## config.mk

```make
export PLATFORM = asap7
export DESIGN_NAME = seven_segment_scanner_flat
export DESIGN_NICKNAME = d
export VERILOG_FILES = /design/src/rtl/seven_segment_scanner_if.sv /design/src/rtl/seven_segment_scanner.sv /design/src/flat_wrapper.sv
export SDC_FILE = /design/constraint.sdc
export NUM_CORES = 1
export LEC_CHECK = 0
export BUFFER_PORTS_ARGS = -buffer_cell BUFx3_ASAP7_75t_R
export CORE_ASPECT_RATIO = 1.1
export CORE_UTILIZATION = 40
export CORNER = BC
export CTS_BUF_LIST = BUFx8_ASAP7_75t_R
export DETAILED_ROUTE_END_ITERATION = 10
export PLACE_DENSITY = 0.74
export SLEW_MARGIN = 20
export SYNTH_ARGS = -nofsm -noshare
export SYNTH_HDL_FRONTEND = slang
export SYNTH_SLANG_ARGS = --single-unit
```

## constraint.sdc

```tcl
# times in ps, capacitances in fF
create_clock -name clk -period 230 [get_ports clk]
set_clock_uncertainty 20 [all_clocks]
set_input_delay 23 -clock clk [delete_from_list [all_inputs] [get_ports clk]]
set_output_delay 23 -clock clk [all_outputs]
set_load 5 [all_outputs]
```

## src/rtl/seven_segment_scanner_if.sv

```systemverilog
// seven_segment_scanner_if
// Bundles the control inputs and display outputs of seven_segment_scanner.
// The master side (datapath/testbench) drives enable/load/value; the slave
// side (the scanner) drives the segment bus, anodes, frame pulse and a
// debug view of its FSM state.
//
// Handshake: there is no ready signal. `load` is a single-cycle strobe that
// is always accepted on the rising edge where it is high, in any state;
// `value` must be stable on that edge. `enable` is a level, sampled every
// edge. `frame_done` is a one-cycle pulse with no acknowledge.
interface seven_segment_scanner_if #(
  parameter int DIGITS = 4
);
  logic                  enable;
  logic                  load;
  logic [4*DIGITS-1:0]   value;
  logic [6:0]            display;
  logic [DIGITS-1:0]     anode;
  logic                  frame_done;
  logic                  state_dbg;   // 0 = IDLE, 1 = SCAN

  modport master (
    output enable,
    output load,
    output value,
    input  display,
    input  anode,
    input  frame_done,
    input  state_dbg
  );

  modport slave (
    input  enable,
    input  load,
    input  value,
    output display,
    output anode,
    output frame_done,
    output state_dbg
  );
endinterface

```

## src/rtl/seven_segment_scanner.sv

```systemverilog
// seven_segment_scanner
// Time-multiplexed driver for DIGITS seven-segment digits sharing one
// segment bus. A shadow register captures packed nibbles on `load`; the
// scanner lights one digit per slot of REFRESH_DIV cycles and decodes its
// nibble to active-high segments (bit 6 = a ... bit 0 = g).
//
// Optional feature macro: SSD_LEADING_ZERO_BLANK_EN
//   defined   -> leading zero digits (index >= 1) are decoded blank while
//                their anode is still driven, so scan timing is unchanged.
//   undefined -> every digit is decoded normally.
//
// All outputs are registered. Reset is asynchronous, active high.
module seven_segment_scanner #(
  parameter int DIGITS      = 4,
  parameter int REFRESH_DIV = 50000,
  parameter int HEX_MODE    = 0
) (
  input  logic                    clk,
  input  logic                    reset,
  seven_segment_scanner_if.slave  bus
);

  // Index width stays at least one bit so DIGITS = 1 still has a register.
  localparam int IDX_W = (DIGITS > 1) ? $clog2(DIGITS) : 1;
  // REFRESH_DIV >= 2, so the prescaler is always at least one bit wide.
  localparam int PRE_W = $clog2(REFRESH_DIV);

  localparam logic [IDX_W-1:0] LAST_IDX = IDX_W'(DIGITS - 1);
  localparam logic [PRE_W-1:0] LAST_PRE = PRE_W'(REFRESH_DIV - 1);

  typedef enum logic {
    IDLE = 1'b0,
    SCAN = 1'b1
  } state_e;

  state_e              state_q, state_d;
  logic [4*DIGITS-1:0] shadow_q;
  logic [PRE_W-1:0]    presc_q, presc_d;
  logic [IDX_W-1:0]    idx_q, idx_d;
  logic [6:0]          display_q, display_d;
  logic [DIGITS-1:0]   anode_q, anode_d;
  logic                frame_done_q, frame_done_d;

  // Slot bookkeeping derived from the current counters.
  logic                slot_end;
  logic [IDX_W-1:0]    idx_adv;
  logic [IDX_W-1:0]    tgt_idx;

  // Per-digit blanking mask and the decoded glyph for the digit about to
  // be lit.
  logic [DIGITS-1:0]   lz_mask;
  logic [3:0]          nib_tgt;
  logic                blank_tgt;
  logic [6:0]          seg_tgt;

  // Nibble to active-high segment code; 10..15 are glyphs only in hex mode.
  function automatic logic [6:0] seg_decode(input logic [3:0] nib);
    logic [6:0] s;
    case (nib)
      4'h0:    s = 7'b1111110;
      4'h1:    s = 7'b0110000;
      4'h2:    s = 7'b1101101;
      4'h3:    s = 7'b1111001;
      4'h4:    s = 7'b0110011;
      4'h5:    s = 7'b1011011;
      4'h6:    s = 7'b1011111;
      4'h7:    s = 7'b1110000;
      4'h8:    s = 7'b1111111;
      4'h9:    s = 7'b1111011;
      4'hA:    s = (HEX_MODE != 0) ? 7'b1110111 : 7'b0000000;
      4'hB:    s = (HEX_MODE != 0) ? 7'b0011111 : 7'b0000000;
      4'hC:    s = (HEX_MODE != 0) ? 7'b1001110 : 7'b0000000;
      4'hD:    s = (HEX_MODE != 0) ? 7'b0111101 : 7'b0000000;
      4'hE:    s = (HEX_MODE != 0) ? 7'b1001111 : 7'b0000000;
      4'hF:    s = (HEX_MODE != 0) ? 7'b1000111 : 7'b0000000;
      default: s = 7'b0000000;
    endcase
    return s;
  endfunction

  // Shadow register: captures value on every load strobe, in any state.
  always_ff @(posedge clk or posedge reset) begin
    if (reset) begin
      shadow_q <= '0;
    end else if (bus.load) begin
      shadow_q <= bus.value;
    end
  end

  // Slot boundary detection and the wrapping next index.
  always_comb begin
    slot_end = (presc_q == LAST_PRE);
    if (idx_q == LAST_IDX) begin
      idx_adv = '0;
    end else begin
      idx_adv = idx_q + IDX_W'(1);
    end
  end

  // Digit to decode on this edge: digit 0 on entry, the advanced index in SCAN.
  always_comb begin
    if (state_q == IDLE) begin
      tgt_idx = '0;
    end else begin
      tgt_idx = idx_adv;
    end
  end

`ifdef SSD_LEADING_ZERO_BLANK_EN
  // Leading-zero mask: digit i is blank when it and all higher nibbles are 0.
  always_comb begin : lz_scan
    logic lz_run;
    lz_run  = 1'b1;
    lz_mask = '0;
    for (int i = DIGITS - 1; i >= 0; i--) begin
      lz_run     = lz_run & (shadow_q[4*i +: 4] == 4'h0);
      lz_mask[i] = lz_run;
    end
    // The rightmost digit always shows, so an all-zero value reads "0".
    lz_mask[0] = 1'b0;
  end
`else
  // No blanking: every digit decodes its nibble as-is.
  assign lz_mask = '0;
`endif

  // Select the target nibble from the shadow and decode it.
  always_comb begin
    nib_tgt   = 4'h0;
    blank_tgt = 1'b0;
    for (int i = 0; i < DIGITS; i++) begin
      if (tgt_idx == IDX_W'(i)) begin
        nib_tgt   = shadow_q[4*i +: 4];
        blank_tgt = lz_mask[i];
      end
    end
    seg_tgt = blank_tgt ? 7'b0000000 : seg_decode(nib_tgt);
  end

  // FSM state register.
  always_ff @(posedge clk or posedge reset) begin
    if (reset) begin
      state_q <= IDLE;
    end else begin
      state_q <= state_d;
    end
  end

  // FSM next-state: enable alone decides between IDLE and SCAN.
  always_comb begin
    state_d = state_q;
    case (state_q)
      IDLE:    state_d = bus.enable ? SCAN : IDLE;
      SCAN:    state_d = bus.enable ? SCAN : IDLE;
      default: state_d = IDLE;
    endcase
  end

  // FSM outputs: counters, anode, segments and frame pulse for the next cycle.
  // Display and anode are only reloaded on entry or at a slot boundary, so a
  // lit digit never changes mid-slot even if the shadow is reloaded.
  always_comb begin
    presc_d      = presc_q;
    idx_d        = idx_q;
    display_d    = display_q;
    anode_d      = anode_q;
    frame_done_d = 1'b0;
    case (state_q)
      IDLE: begin
        presc_d   = '0;
        idx_d     = '0;
        display_d = 7'b0000000;
        anode_d   = '0;
        if (bus.enable) begin
          anode_d   = DIGITS'(1);
          display_d = seg_tgt;
        end
      end
      SCAN: begin
        if (!bus.enable) begin
          presc_d   = '0;
          idx_d     = '0;
          display_d = 7'b0000000;
          anode_d   = '0;
        end else if (slot_end) begin
          presc_d      = '0;
          idx_d        = idx_adv;
          anode_d      = DIGITS'(1) << idx_adv;
          display_d    = seg_tgt;
          frame_done_d = (idx_q == LAST_IDX);
        end else begin
          presc_d = presc_q + PRE_W'(1);
        end
      end
      default: begin
        presc_d   = '0;
        idx_d     = '0;
        display_d = 7'b0000000;
        anode_d   = '0;
      end
    endcase
  end

  // Datapath registers behind the FSM output logic.
  always_ff @(posedge clk or posedge reset) begin
    if (reset) begin
      presc_q      <= '0;
      idx_q        <= '0;
      display_q    <= 7'b0000000;
      anode_q      <= '0;
      frame_done_q <= 1'b0;
    end else begin
      presc_q      <= presc_d;
      idx_q        <= idx_d;
      display_q    <= display_d;
      anode_q      <= anode_d;
      frame_done_q <= frame_done_d;
    end
  end

  assign bus.display    = display_q;
  assign bus.anode      = anode_q;
  assign bus.frame_done = frame_done_q;
  assign bus.state_dbg  = (state_q == SCAN);

endmodule

```

## src/flat_wrapper.sv

```systemverilog
// flat-port wrapper written by rule: the top's interface ports become plain ports
module seven_segment_scanner_flat 
#(
  parameter int DIGITS      = 4,
  parameter int REFRESH_DIV = 50000,
  parameter int HEX_MODE    = 0
)
  (clk, reset, bus_enable, bus_load, bus_value, bus_display, bus_anode, bus_frame_done, bus_state_dbg);
  seven_segment_scanner_if #(.DIGITS(DIGITS)) bus_i ();
  input  logic clk;
  input  logic reset;
  input wire logic [$bits(bus_i.enable)-1:0] bus_enable;
  input wire logic [$bits(bus_i.load)-1:0] bus_load;
  input wire logic [$bits(bus_i.value)-1:0] bus_value;
  output wire logic [$bits(bus_i.display)-1:0] bus_display;
  output wire logic [$bits(bus_i.anode)-1:0] bus_anode;
  output wire logic [$bits(bus_i.frame_done)-1:0] bus_frame_done;
  output wire logic [$bits(bus_i.state_dbg)-1:0] bus_state_dbg;
  assign bus_i.enable = bus_enable;
  assign bus_i.load = bus_load;
  assign bus_i.value = bus_value;
  assign bus_display = bus_i.display;
  assign bus_anode = bus_i.anode;
  assign bus_frame_done = bus_i.frame_done;
  assign bus_state_dbg = bus_i.state_dbg;
  seven_segment_scanner #(.DIGITS(DIGITS), .REFRESH_DIV(REFRESH_DIV), .HEX_MODE(HEX_MODE)) u_core (.clk(clk), .reset(reset), .bus(bus_i));
endmodule
```

==> Word-level counts from Yosys, hierarchy flattened <==
Memories as Yosys holds them, arrays and structs flattened.
Cells that the tools add are included.
{ "op_classes": {"add_sub_neg": 2, "eq_ne": 6, "n_shift": 1, "mux": 24, "bitwise": 1, "n_reduce_logical": 1} }
{ "ops": {"columns": ["operator", "count"], "rows": [
  ["16-bit 2-to-1 mux", 2],
  ["16-bit one-hot mux with 2 select lines", 1],
  ["4-bit 2-to-1 mux", 6],
  ["7-bit 2-to-1 mux", 3],
  ["16-bit by 1-bit adder with 16-bit output (second input constant)", 1],
  ["16-bit == test (second input constant)", 1],
  ["7-bit one-hot mux with 2 select lines", 1],
  ["2-bit 2-to-1 mux", 4],
  ["4-bit one-hot mux with 2 select lines", 1],
  ["2-bit == test (second input constant)", 3],
  ["1-bit 2-to-1 mux", 5],
  ["2-bit one-hot mux with 2 select lines", 1],
  ["1-bit by 2-bit << shifter with 4-bit output (first input constant)", 1],
  ["3-bit != test (second input constant)", 1],
  ["2-bit by 1-bit adder with 2-bit output (second input constant)", 1],
  ["2-bit by 1-bit == test with 1-bit output (second input constant)", 1],
  ["2-bit zero test", 1],
  ["1-bit inverter", 1]
]} }
{ "totals": {"regBits": 47, "romBits": 112, "n_memories": 1} }
{ "mem_list": {"columns": ["name", "depth", "width", "read_ports", "rd_ports_with_merged_regs", "wr", "line_no", "rtl"], "rows": [
  ["(no name shown)", 16, 7, 1, 0, 0, "seven_segment_scanner.sv:59", "case (nib)"]
]} }

==> Longest topological paths before layout <==
Gate-level depths: netlist (run 1).
An unclocked memory read counts as a cell.
{ "depth": {"depth_word": 12, "mapped_depth": 8} }

==> Least setup slack after synthesis (run 1) <==
OpenSTA, ideal clock, no wires.
{ "synth_path": {"kind": "register to register", "from": "reg u_core.presc_q[0]", "to": "reg u_core.presc_q[14]", "setup_time_ps": 14.6, "arrival_ps": 224.1, "setup_slack_ps": -28.7, "stages_incl_launch_ff": 7, "n_path_buf": 0, "period_less_slack_ps": 258.7, "path_cell_list": "DFFASRHQNx1 > OR5x1 > OR5x1 > OR3x2 > OR2x6 > XOR2x2 > AND2x2"} }
{ "synth_via": {"elab_chain_len": 4, "elab_cells_between_ends": 5, "cone_classes": "add/sub: 1; eq/ne: 1; mux: 3"} }
{ "synth_lines": {"columns": ["element", "line_no", "rtl"], "rows": [
  ["start, declared", "seven_segment_scanner.sv:38", "logic [PRE_W-1:0] presc_q, presc_d;"],
  ["start signal, assigned", "seven_segment_scanner.sv:213", "presc_q <= presc_d;"],
  ["16-bit by 1-bit adder with 16-bit output / 16-bit == test (equally long branches)", "seven_segment_scanner.sv:192, seven_segment_scanner.sv:92", null],
  ["16-bit 2-to-1 mux *", "seven_segment_scanner.sv:185", "end else if (slot_end) begin"],
  ["16-bit 2-to-1 mux *", "seven_segment_scanner.sv:180", "if (!bus.enable) begin"],
  ["16-bit one-hot mux with 2 select lines *", "seven_segment_scanner.sv:168", "case (state_q)"],
  ["named net u_core.presc_d[14]", "seven_segment_scanner.sv:38", null]
]} }
The timed path passes the listed nets; every way through them passes the cells marked *.
A chain may end at the register's enable or synchronous reset.

==> Worst setup path in the final report (run 1) <==
{ "layout_path": {"from": "reg u_core.presc_q[4]", "to": "reg u_core.presc_q[14]"} }
The elaborated chain is that of the path after synthesis.

==> results of run 1 <==
==> worst paths after layout <==
| kind | endpoint | from | depth (start not counted) | slack, ps |
|---|---|---|---|---|
| min | u_core.shadow_q[9] | bus_value[9] | 4 | 1 |
| min reg2reg | u_core.bus.display[1] | u_core.bus.display[1] | 1 | 19 |
| max | u_core.presc_q[14] | u_core.presc_q[4] | 6 | -7 |
| min in group asynchronous | u_core.bus.anode[3] | reset | 4 | 8 |
| max in group asynchronous | u_core.bus.display[2] | reset | 4 | 157 |
| max reg2reg | u_core.presc_q[14] | u_core.presc_q[4] | 6 | -7 |
==> final cells by class <==
| class | count | area (um2) |
|---|---|---|
| clock buffer | 5 | 0.875 |
| timing repair buffer | 104 | 8.78 |
| tie | 47 | 2.06 |
| tap | 72 | 2.10 |
| multi-input combinational | 157 | 16.1 |
| clock inverter | 2 | 0.160 |
| sequential | 47 | 17.8 |
| inverter | 23 | 1.05 |
| fill | 465 | 38.2 |
==> kinds of logic after synthesis <==
logic type,count (synthesis)
AND/OR/NAND/NOR,99
AO/OA/AOI/OAI,55
XOR/XNOR,3
other,1
flip-flops,47
buffers and inverters,32
==> per-stage QoR <==
step	utilization (%)	TNS [ps]	power (uW)	setup WS (ps)
3_3_place_gp	50.8	-0.821	376	-0.821
5_1_grt	56.2	-47.0	615	-9.78
2_1_floorplan	-	-55.5	345	-28.5
3_5_place_dp	50.8	-4.78	377	-2.68
4_1_cts	55.4	-6.00	597	-4.73
6_report	56.2	-6.53	595	-6.53
==> registers in the layout, summed over array words and instances (netlist names) <==
signal,count
u_core.presc_q,16
u_core.shadow_q,16
u_core.bus.display,7
u_core.bus.anode,4
u_core.idx_q,2
u_core.bus.frame_done,1
u_core.bus.state_dbg,1
==> power by group <==
group          switching, uW  internal (uW)
sequential              12.4            230
combinational           74.1           71.2
clock                    103            104
==> synth_stat cells (3+ instances only) <==
| master | number | area, um2 |
|---|---|---|
| DFFASRHQNx1 | 47 | 17.8 |
| NAND2x1 | 32 | 2.80 |
| INVx1 | 22 | 0.962 |
| OA21x2 | 19 | 1.94 |
| AND3x1 | 16 | 1.40 |
| NOR2x1 | 11 | 0.962 |
| OR3x1 | 11 | 0.962 |
| AND2x2 | 9 | 0.787 |
| AO21x1 | 9 | 0.787 |
| BUFx2 | 8 | 0.583 |
| OAI21x1 | 8 | 0.933 |
| AO32x1 | 6 | 0.700 |
| OR2x2 | 6 | 0.525 |
| OR4x1 | 4 | 0.408 |
| AO221x1 | 3 | 0.437 |
| AOI221x1 | 3 | 0.612 |
==> what timing repair did <==
item,CTS,global route
endpoints found under the hold margin,37,0
resized for setup,0,4
pin swaps,5,7
hold buffers,36,0
cloned,0,0
endpoints found under the setup margin,10,14
setup buffers,4,6
==> tightest hold or removal path, delay by kind of cell <==
family	cells	cell delay [ps]
AO/OA/AOI/OAI	1	15
buffers and inverters	3	33
==> layer usage <==
| layer | up-vias | routed length [um] | track usage (%) |
|---|---|---|---|
| M1 | 1056 | - | - |
| M7 | - | 0 | 0 |
| M5 | 0 | 21 | 1.89 |
| M4 | 22 | 45 | 1.92 |
| M3 | 114 | 323 | 13.8 |
| M2 | 1386 | 232 | 13.0 |
| M6 | 0 | 0 | 0 |
==> run summary, run 1 <==
CTS root buf: BUFx8
ANT nets after route: 0
crit path cell chain: OR5x1 > OR5x1 > OR3x2 > OR2x6 > XOR2x2 > AND2x2
status: finished with violations
Syn Inst Count: 237
global-route wire length before repair: 1.09 mm
share of layout cells above drive strength 1: 41.6%
Core ar.: 87.1 um2
WL per Instance: 1.36 um
final setup margin: -6.53 ps
Startpoint Class: register
starting DRC count in detailed routing: 32
PortBufs: 32
Final Setup Violations: 1
Detail Placement HPWL: 460 um
IO Pins: 33
Period Utilization, post-route: 103%
total iterations of the first detailed-routing run: 3
HP Class: in -> reg
failing checks: negative setup slack
ant diodes: 0
largest net degree at the start of global routing: 48
dominant synthesized flop cell: DFFASRHQNx1
Final Max Tran Viols: 0
Crit. End Element: register
fin cells: 457
slowest stage cell, crit path: DFFASRHQNx1
routability cong.: 0.543
sequential fraction of the synthesis area: 50.0%
Worst-path clk slew: 14 ps
CTS tree: done
RSZ-0062 raised after global routing: yes
DRC Markers: 0
dpl cell area: 44.3 um2
most common cell after layout, fill and taps aside: BUFx3
die height: 11.9 um
most frequent cells in the layout: 64 x BUFx3, 47 x DFFASRHQNx1, 47 x TIEHIx1
latest clock arrival within the worst-skew pair: 38 ps
Adder-Cell Fraction of Synth Area: 0%
Starting Density: 40.9%
power density over cell area: 12100 mW/mm2
CTS buffer count: 5
asr flop ratio synth: 100%
WP data arrival: 240 ps
fin nets: 405
GRT Residual Overflow: 0
final instance area: 49.0 um2
GRT Util Overall: 6.30%
max cap viols: 0
Compound-Gate Fraction of Synth Area: 18.2%
post-synthesis xor/xnor area fraction: 1.35%
YS warnings: 1
worst-margin pin slew: 104 ps
Synth cell types: 34
Die ar.: 131 um2
largest family of logic cells by synthesized area: simple AND/OR/NAND/NOR gates
fmax: 4230 MHz
cell row count: 36
Fin Hold WS: 1.23 ps
Fin. Hold Viols: 0
CTS max path bufs: 2
vias in the first global route: 2535
max incr delay on CP: 43 ps
maximum VDD drop: 4.07 mV
CP required: 234 ps
placed cell count: 404
final wirelength: 622 um
Min Clock Period, post-route: 237 ps
Max-slew headroom: 67.5%
Worst path top cell family by delay: simple AND/OR/NAND/NOR gates
clock net sink count: 47
Clock H-tree levels: 2
area grow syn2layout: 37.4%
worst-path fanout max: 4
Avg Cell Area, Syn: 0.150 um2
Worst path most repeated cell: OR5x1
critical path class: reg -> reg
synthesized flop and latch total: 47
Bufs and invs on worst path: 0
Simple-Gate Fraction of Synth Area: 25.5%
Vias/cell: 5.64
static leakage: 0.0264 uW
Horiz. Die Dim: 11.0 um
Post-Synthesis Cell Area: 35.6 um2
via count: 2578
Note: power is estimated with default switching activity, not from simulation.
==> run 2, diff against run 1 <==
--- a/config.mk
+++ b/config.mk
@@ -7,11 +7,12 @@
 export LEC_CHECK = 0
 export BUFFER_PORTS_ARGS = -buffer_cell BUFx3_ASAP7_75t_R
 export CORE_ASPECT_RATIO = 1.1
-export CORE_UTILIZATION = 40
+export CORE_UTILIZATION = 54
 export CORNER = BC
 export CTS_BUF_LIST = BUFx8_ASAP7_75t_R
 export DETAILED_ROUTE_END_ITERATION = 10
-export PLACE_DENSITY = 0.74
+export PLACE_DENSITY = 0.91
+export RECOVER_POWER = 25
 export SLEW_MARGIN = 20
 export SYNTH_ARGS = -nofsm -noshare
 export SYNTH_HDL_FRONTEND = slang
==> run 2 against run 1 <==
Compared with the run above: the run still ends with negative setup slack unresolved; flip-flop and latch count unchanged; non-clock buffer count shrank 2; routed wire length grew 11%; sequential power hardly changed; count of clock-buffer cells in the layout is the same; final area is 1.2% lower; clock power increased by 3%; sequential share of layout area is 0.45 points higher; power increased by 1.4%; final cell count decreased by 2.4%; first-iteration DRC count rose by 66%; critical path depth unchanged; critical path type unchanged; critical endpoint unchanged; largest power group unchanged.
==> run summary, run 2 (same netlist as run 1, synthesis figures left out) <==
Period Utilization, post-route: 102%
Startpoint Class: register
IO Pins: 33
Die ar.: 103 um2
Fin. Hold Viols: 0
die height: 10.5 um
via count: 2696
Seq pwr share: 40.4%
total iterations of the first detailed-routing run: 4
status: finished with violations
Worst path most repeated cell: OR5x1
Layout Utilization: 75.4%
GRT Residual Overflow: 0
PortBufs: 32
clock net sink count: 47
largest net degree at the start of global routing: 48
pre-CTS setup slack: -1.80 ps
most frequent cells in the layout: 60 x BUFx3, 47 x DFFASRHQNx1, 47 x TIEHIx1
Crit. End Element: register
fin nets: 403
most common cell after layout, fill and taps aside: BUFx3
Starting Density: 55.5%
Core ar.: 64.2 um2
maximum VDD drop: 4.22 mV
static leakage: 0.0258 uW
vias in the first global route: 2661
Setup TNS: -27.5 ps
Horiz. Die Dim: 9.75 um
Detail Placement HPWL: 459 um
critical path class: reg -> reg
fmax: 4240 MHz
Fin Hold WS: 1.96 ps
CP required: 234 ps
share of layout cells above drive strength 1: 41.1%
Max-slew headroom: 53.5%
CTS root buf: BUFx8
GRT Util Overall: 8.57%
failing checks: negative setup slack
fin cells: 446
CTS max path bufs: 2
CTS tree: done
Clock H-tree levels: 2
latest clock arrival within the worst-skew pair: 37 ps
Fillers: 288
worst-margin pin slew: 149 ps
Final Setup Violations: 10
starting DRC count in detailed routing: 53
cell row count: 31
DRC Markers: 0
final setup margin: -5.60 ps
Cell Int Power: 407 uW
Net Sw Power: 196 uW
R2R setup slack: -6 ps
slowest stage cell, crit path: DFFASRHQNx1
routability cong.: 0.528
HP Class: in -> reg
Final Max Tran Viols: 0
worst-path fanout max: 4
Combinational Power Share: 24.2%
max cap viols: 0
clock power share: 35.3%
ant diodes: 0
placed cell count: 397
CTS buffer count: 5
crit path cell chain: OR5x1 > OR5x1 > OR3x2 > OR2x6 > XOR2x2 > AND2x2
Min Clock Period, post-route: 236 ps
Vias/cell: 6.04
area grow syn2layout: 35.7%
global-route wire length before repair: 1.16 mm
WL per Instance: 1.54 um
Worst-path clk slew: 14 ps
final wirelength: 688 um
switch share: 32.5%
max incr delay on CP: 43 ps
ANT nets after route: 0
WP data arrival: 239 ps
RSZ-0062 raised after global routing: yes
power density over cell area: 12500 mW/mm2
-- run 2: final timing paths --
check | end | depth (start not counted) | from
min in group asynchronous | u_core.presc_q[0] | 4 | reset
worst min-delay path | u_core.shadow_q[7] | 4 | bus_value[7]
max in group asynchronous | u_core.bus.display[2] | 4 | reset
worst min register to register | u_core.bus.anode[0] | 1 | u_core.bus.anode[0]
worst max-delay path | u_core.presc_q[14] | 6 | u_core.presc_q[3]
worst max register to register | u_core.presc_q[14] | 6 | u_core.presc_q[3]
-- run 2: critical path: cells and delay by family, from the launching register on --
kind                      cells  cell delay [ps]
and+or+nand+nor               5              136
xor gates and xnor gates      1               23
DFF                           1               43
-- run 2: area by class of cell --
type | count | area [um2] | share of cell area (%)
tie cells | 47 | 2.06 | 4.25
inverters | 23 | 1.05 | 2.17
multi-input cells | 157 | 16.1 | 33.2
clock buffers | 5 | 0.875 | 1.81
clock inverters | 3 | 0.233 | 0.482
flip-flops and latches | 47 | 17.8 | 36.8
repair buffers | 102 | 8.46 | 17.5
well taps | 62 | 1.81 | 3.74
-- run 2: timing repair --
action,CTS,global route
endpoints found under the hold margin,55,0
setup buffers,3,1
endpoints found under the setup margin,9,14
gates cloned,0,1
gates resized for setup,0,2
pin swaps,8,9
hold buffers,36,0
-- run 2: routing by layer --
layer	wire length [um]	global-route usage, %	share of wire (%)
M3	374	18.9	54
M4	52	2.50	7.6
M7	0	0	0
M2	234	16.8	34
M5	27	3.48	3.9
M6	0	0	0
-- run 2: per-stage QoR --
stage / instance area (um2) / total power [uW]
after CTS: 48.2 / 602
after global routing: 48.4 / 619
final: 48.4 / 603
after detailed placement: 44.2 / 379
after floorplan: 37.7 / 345
after global placement: 44.2 / 377
-- run 2: power groups by stage --
stage | sequential, uW | combinational, uW | clock (uW)
floorplan | 247 | 98.2 | 0
global placement | 248 | 129 | 0
detailed placement | 249 | 130 | 0
CTS | 244 | 144 | 214
global route | 245 | 152 | 223
finish | 244 | 146 | 213
==> run 3, diff against run 2 <==
--- a/config.mk
+++ b/config.mk
@@ -5,13 +5,14 @@
 export SDC_FILE = /design/constraint.sdc
 export NUM_CORES = 1
 export LEC_CHECK = 0
+export ABC_AREA = 1
 export BUFFER_PORTS_ARGS = -buffer_cell BUFx3_ASAP7_75t_R
 export CORE_ASPECT_RATIO = 1.1
-export CORE_UTILIZATION = 54
+export CORE_UTILIZATION = 55
 export CORNER = BC
 export CTS_BUF_LIST = BUFx8_ASAP7_75t_R
 export DETAILED_ROUTE_END_ITERATION = 10
-export PLACE_DENSITY = 0.91
+export PLACE_DENSITY = 0.92
 export RECOVER_POWER = 25
 export SLEW_MARGIN = 20
 export SYNTH_ARGS = -nofsm -noshare
==> run 3 against run 2 <==
Compared with the run above: the run now ends clean; worst setup slack better by 8.4 ps; flip-flop and latch count unchanged; via count up 15%; sequential share of layout area down 3.9 points; non-clock buffer count up 3; hold slack worse by 1.8 ps; synthesized cell count up 30%; global-route usage up 0.19 points; count of clock-buffer cells in the layout unchanged; combinational power up 15%; utilization down 1.5 points; routed wire length up 19%.
==> run summary, run 3 <==
CTS max path bufs: 2
Vias/cell: 5.93
Simple-Gate Fraction of Synth Area: 33.5%
CTS root buf: BUFx8
Fin. Hold Viols: 0
Combinational Power Share: 27.1%
status: completed
synthesized flop and latch total: 47
worst-path fanout max: 7
vias in the first global route: 2940
Worst-path clk slew: 15 ps
GRT Util Overall: 8.77%
M2 Wirelength: 251 um
cell row count: 33
fmax: 4400 MHz
final wirelength: 818 um
dpl cell area: 48.2 um2
Detail Placement HPWL: 538 um
Compound-Gate Fraction of Synth Area: 14.1%
CTS buffer count: 5
Final Setup Violations: 0
Horiz. Die Dim: 10.3 um
area grow syn2layout: 30.3%
die height: 11.1 um
IO Pins: 33
R2R setup slack: 3 ps
CTS tree: done
asr flop ratio synth: 100%
Adder-Cell Fraction of Synth Area: 0%
Net Sw Power: 219 uW
Core ar.: 73.1 um2
Cell Int Power: 402 uW
Period Utilization, post-route: 98.8%
routability cong.: 0.526
Die ar.: 114 um2
latest clock arrival within the worst-skew pair: 38 ps
power density over cell area: 11500 mW/mm2
share of layout cells above drive strength 1: 30.7%
most common cell after layout, fill and taps aside: INVx1
FF-to-FF Start: u_core.idx_q[1]
Seq pwr share: 39.0%
HP Class: in -> reg
ant diodes: 0
GRT Residual Overflow: 0
busiest grt layer: M3
GRT M3 Usage: 21.1%
PortBufs: 32
global-route wire length before repair: 1.33 mm
Clock H-tree levels: 2
YS warnings: 1
total iterations of the first detailed-routing run: 3
clock power share: 33.9%
fin nets: 475
most common cell in the netlist: INVx1
main area contributors after synthesis: DFFASRHQNx1 43%, NOR2x1 9.3%, NAND2x1 8.6%
max cap viols: 0
Max-slew headroom: 41.9%
WP data arrival: 230 ps
Startpoint Class: register
switch share: 35.3%
Yosys top cell by area: DFFASRHQNx1
Fillers: 282
grt M2 use: 16.7%
maximum VDD drop: 3.79 mV
WL M4: 66 um
largest family of logic cells by synthesized area: simple AND/OR/NAND/NOR gates
hold depth: 4
CP required: 233 ps
DRC Markers: 0
sequential fraction of the synthesis area: 42.9%
Crit. End Element: register
final instance area: 54.0 um2
worst-margin pin slew: 186 ps
Synth cell types: 29
critical path class: reg -> reg
Reg-to-Reg End: u_core.bus.display[3]
post-synthesis xor/xnor area fraction: 0%
Commonest cells post-synth: 53 x INVx1, 47 x DFFASRHQNx1, 44 x NOR2x1
Final Max Tran Viols: 0
ANT nets after route: 0
dominant synthesized flop cell: DFFASRHQNx1
static leakage: 0.0266 uW
clock net sink count: 47
WL M3: 479 um
total power: 621 uW
WL per Instance: 1.57 um
Avg Cell Area, Syn: 0.135 um2
Register-to-Register Path Depth: 10
GR Util M4: 2.30%
largest net degree at the start of global routing: 48
Min Clock Period, post-route: 227 ps
Starting Density: 56.7%
Post-Synthesis Cell Area: 41.5 um2
via count: 3096
beginning of the worst hold path: bus_value[13]
starting DRC count in detailed routing: 53
Worst Hold End: u_core.shadow_q[13]
most frequent cells in the layout: 54 x INVx1, 51 x BUFx2, 51 x BUFx3
share of the synthesized area in the top cell type: 42.9%
Syn Inst Count: 307
-- run 3: cell types whose count changed after synthesis, sizes merged, moves of 7 or more --
cell   delta
NAND3     +9
OR2       -8
OAI21    +10
NOR3      +8
OA21     -16
NOR2     +40
AND3      -7
INV      +35
NAND2    +12
AO21     +14
OR3      -13
-- run 3: metal layers --
layer | vias to the layer above | share of wire, %
M1 | 1199 | -
M2 | 1685 | 31
M3 | 189 | 59
M4 | 23 | 8.1
M5 | 0 | 2.7
M6 | 0 | 0
M7 | - | 0
-- run 3: timing repair --
item                                   CTS  global route
setup endpoints to repair                3             7
hold buffers                            47             1
endpoints found under the hold margin   37             1
gates cloned                             0             0
pin swaps                                0             1
setup buffers                            3            10
resized for setup                        0             2
-- run 3: stage by stage --
step | std cells | setup TNS [ps] | hold WS (ps) | util [%] | setup slack, ps
after floorplan | 353 | 0 | -6.97 | - | 16.7
after global placement | 453 | 0 | 6.92 | 65.9 | 5.53
after detailed placement | 453 | -0.575 | 7.03 | 65.9 | -0.575
after CTS | 511 | 0 | 0.0224 | 72.5 | 2.44
after global routing | 522 | -8.59 | 0.247 | 73.9 | -4.00
final | 522 | 0 | 0.171 | 73.9 | 2.78
-- run 3: cell families (layout without fill, tap and decap cells) --
group	count (synthesis)	after routing
other cells	1	47
compound gates	55	55
simple gates	136	136
flops	47	47
buf+inv	68	171
-- run 3: area by class of cell --
type                            instances  area [um2]  area share, %
Tie cell                               47        2.06           3.80
Clock buffer                            5       0.875           1.62
Clock inverter                          3       0.190          0.351
Sequential cell                        47        17.8           33.0
Timing Repair Buffer                  105        8.62           15.9
Multi-Input combinational cell        191        19.8           36.7
Tap cell                               66        1.92           3.56
Inverter                               58        2.74           5.07
-- run 3: worst max-delay path by stage --
stage,startpoint,end,slack (ps)
finish,u_core.idx_q[1],u_core.bus.display[3],3
global route,u_core.idx_q[1],u_core.bus.display[3],-4
CTS,u_core.bus.state_dbg,u_core.bus.display[3],2
detailed placement,u_core.idx_q[1],u_core.bus.display[3],-0.6
global placement,u_core.idx_q[1],u_core.bus.display[3],6
floorplan,u_core.presc_q[8],u_core.presc_q[1],17
-- run 3: power groups by stage --
stage / Sequential, uW / Clock [uW] / Combinational, uW
3_3_place_gp: 246 / 0 / 140
4_1_cts: 242 / 210 / 162
6_report: 242 / 210 / 168
5_1_grt: 243 / 220 / 176
2_1_floorplan: 245 / 0 / 112
3_5_place_dp: 247 / 0 / 142
-- run 3: worst max-delay path: stages, from the launching register on --
cell         delay, ps
DFFASRHQNx1         47
BUFx6f              22
NAND2x2             18
NOR2x2              15
NAND2x1             12
NAND2x1             10
NOR2x2              15
OAI21x1             17
NOR2x2              13
OAI21x1              8
NAND2x1              9
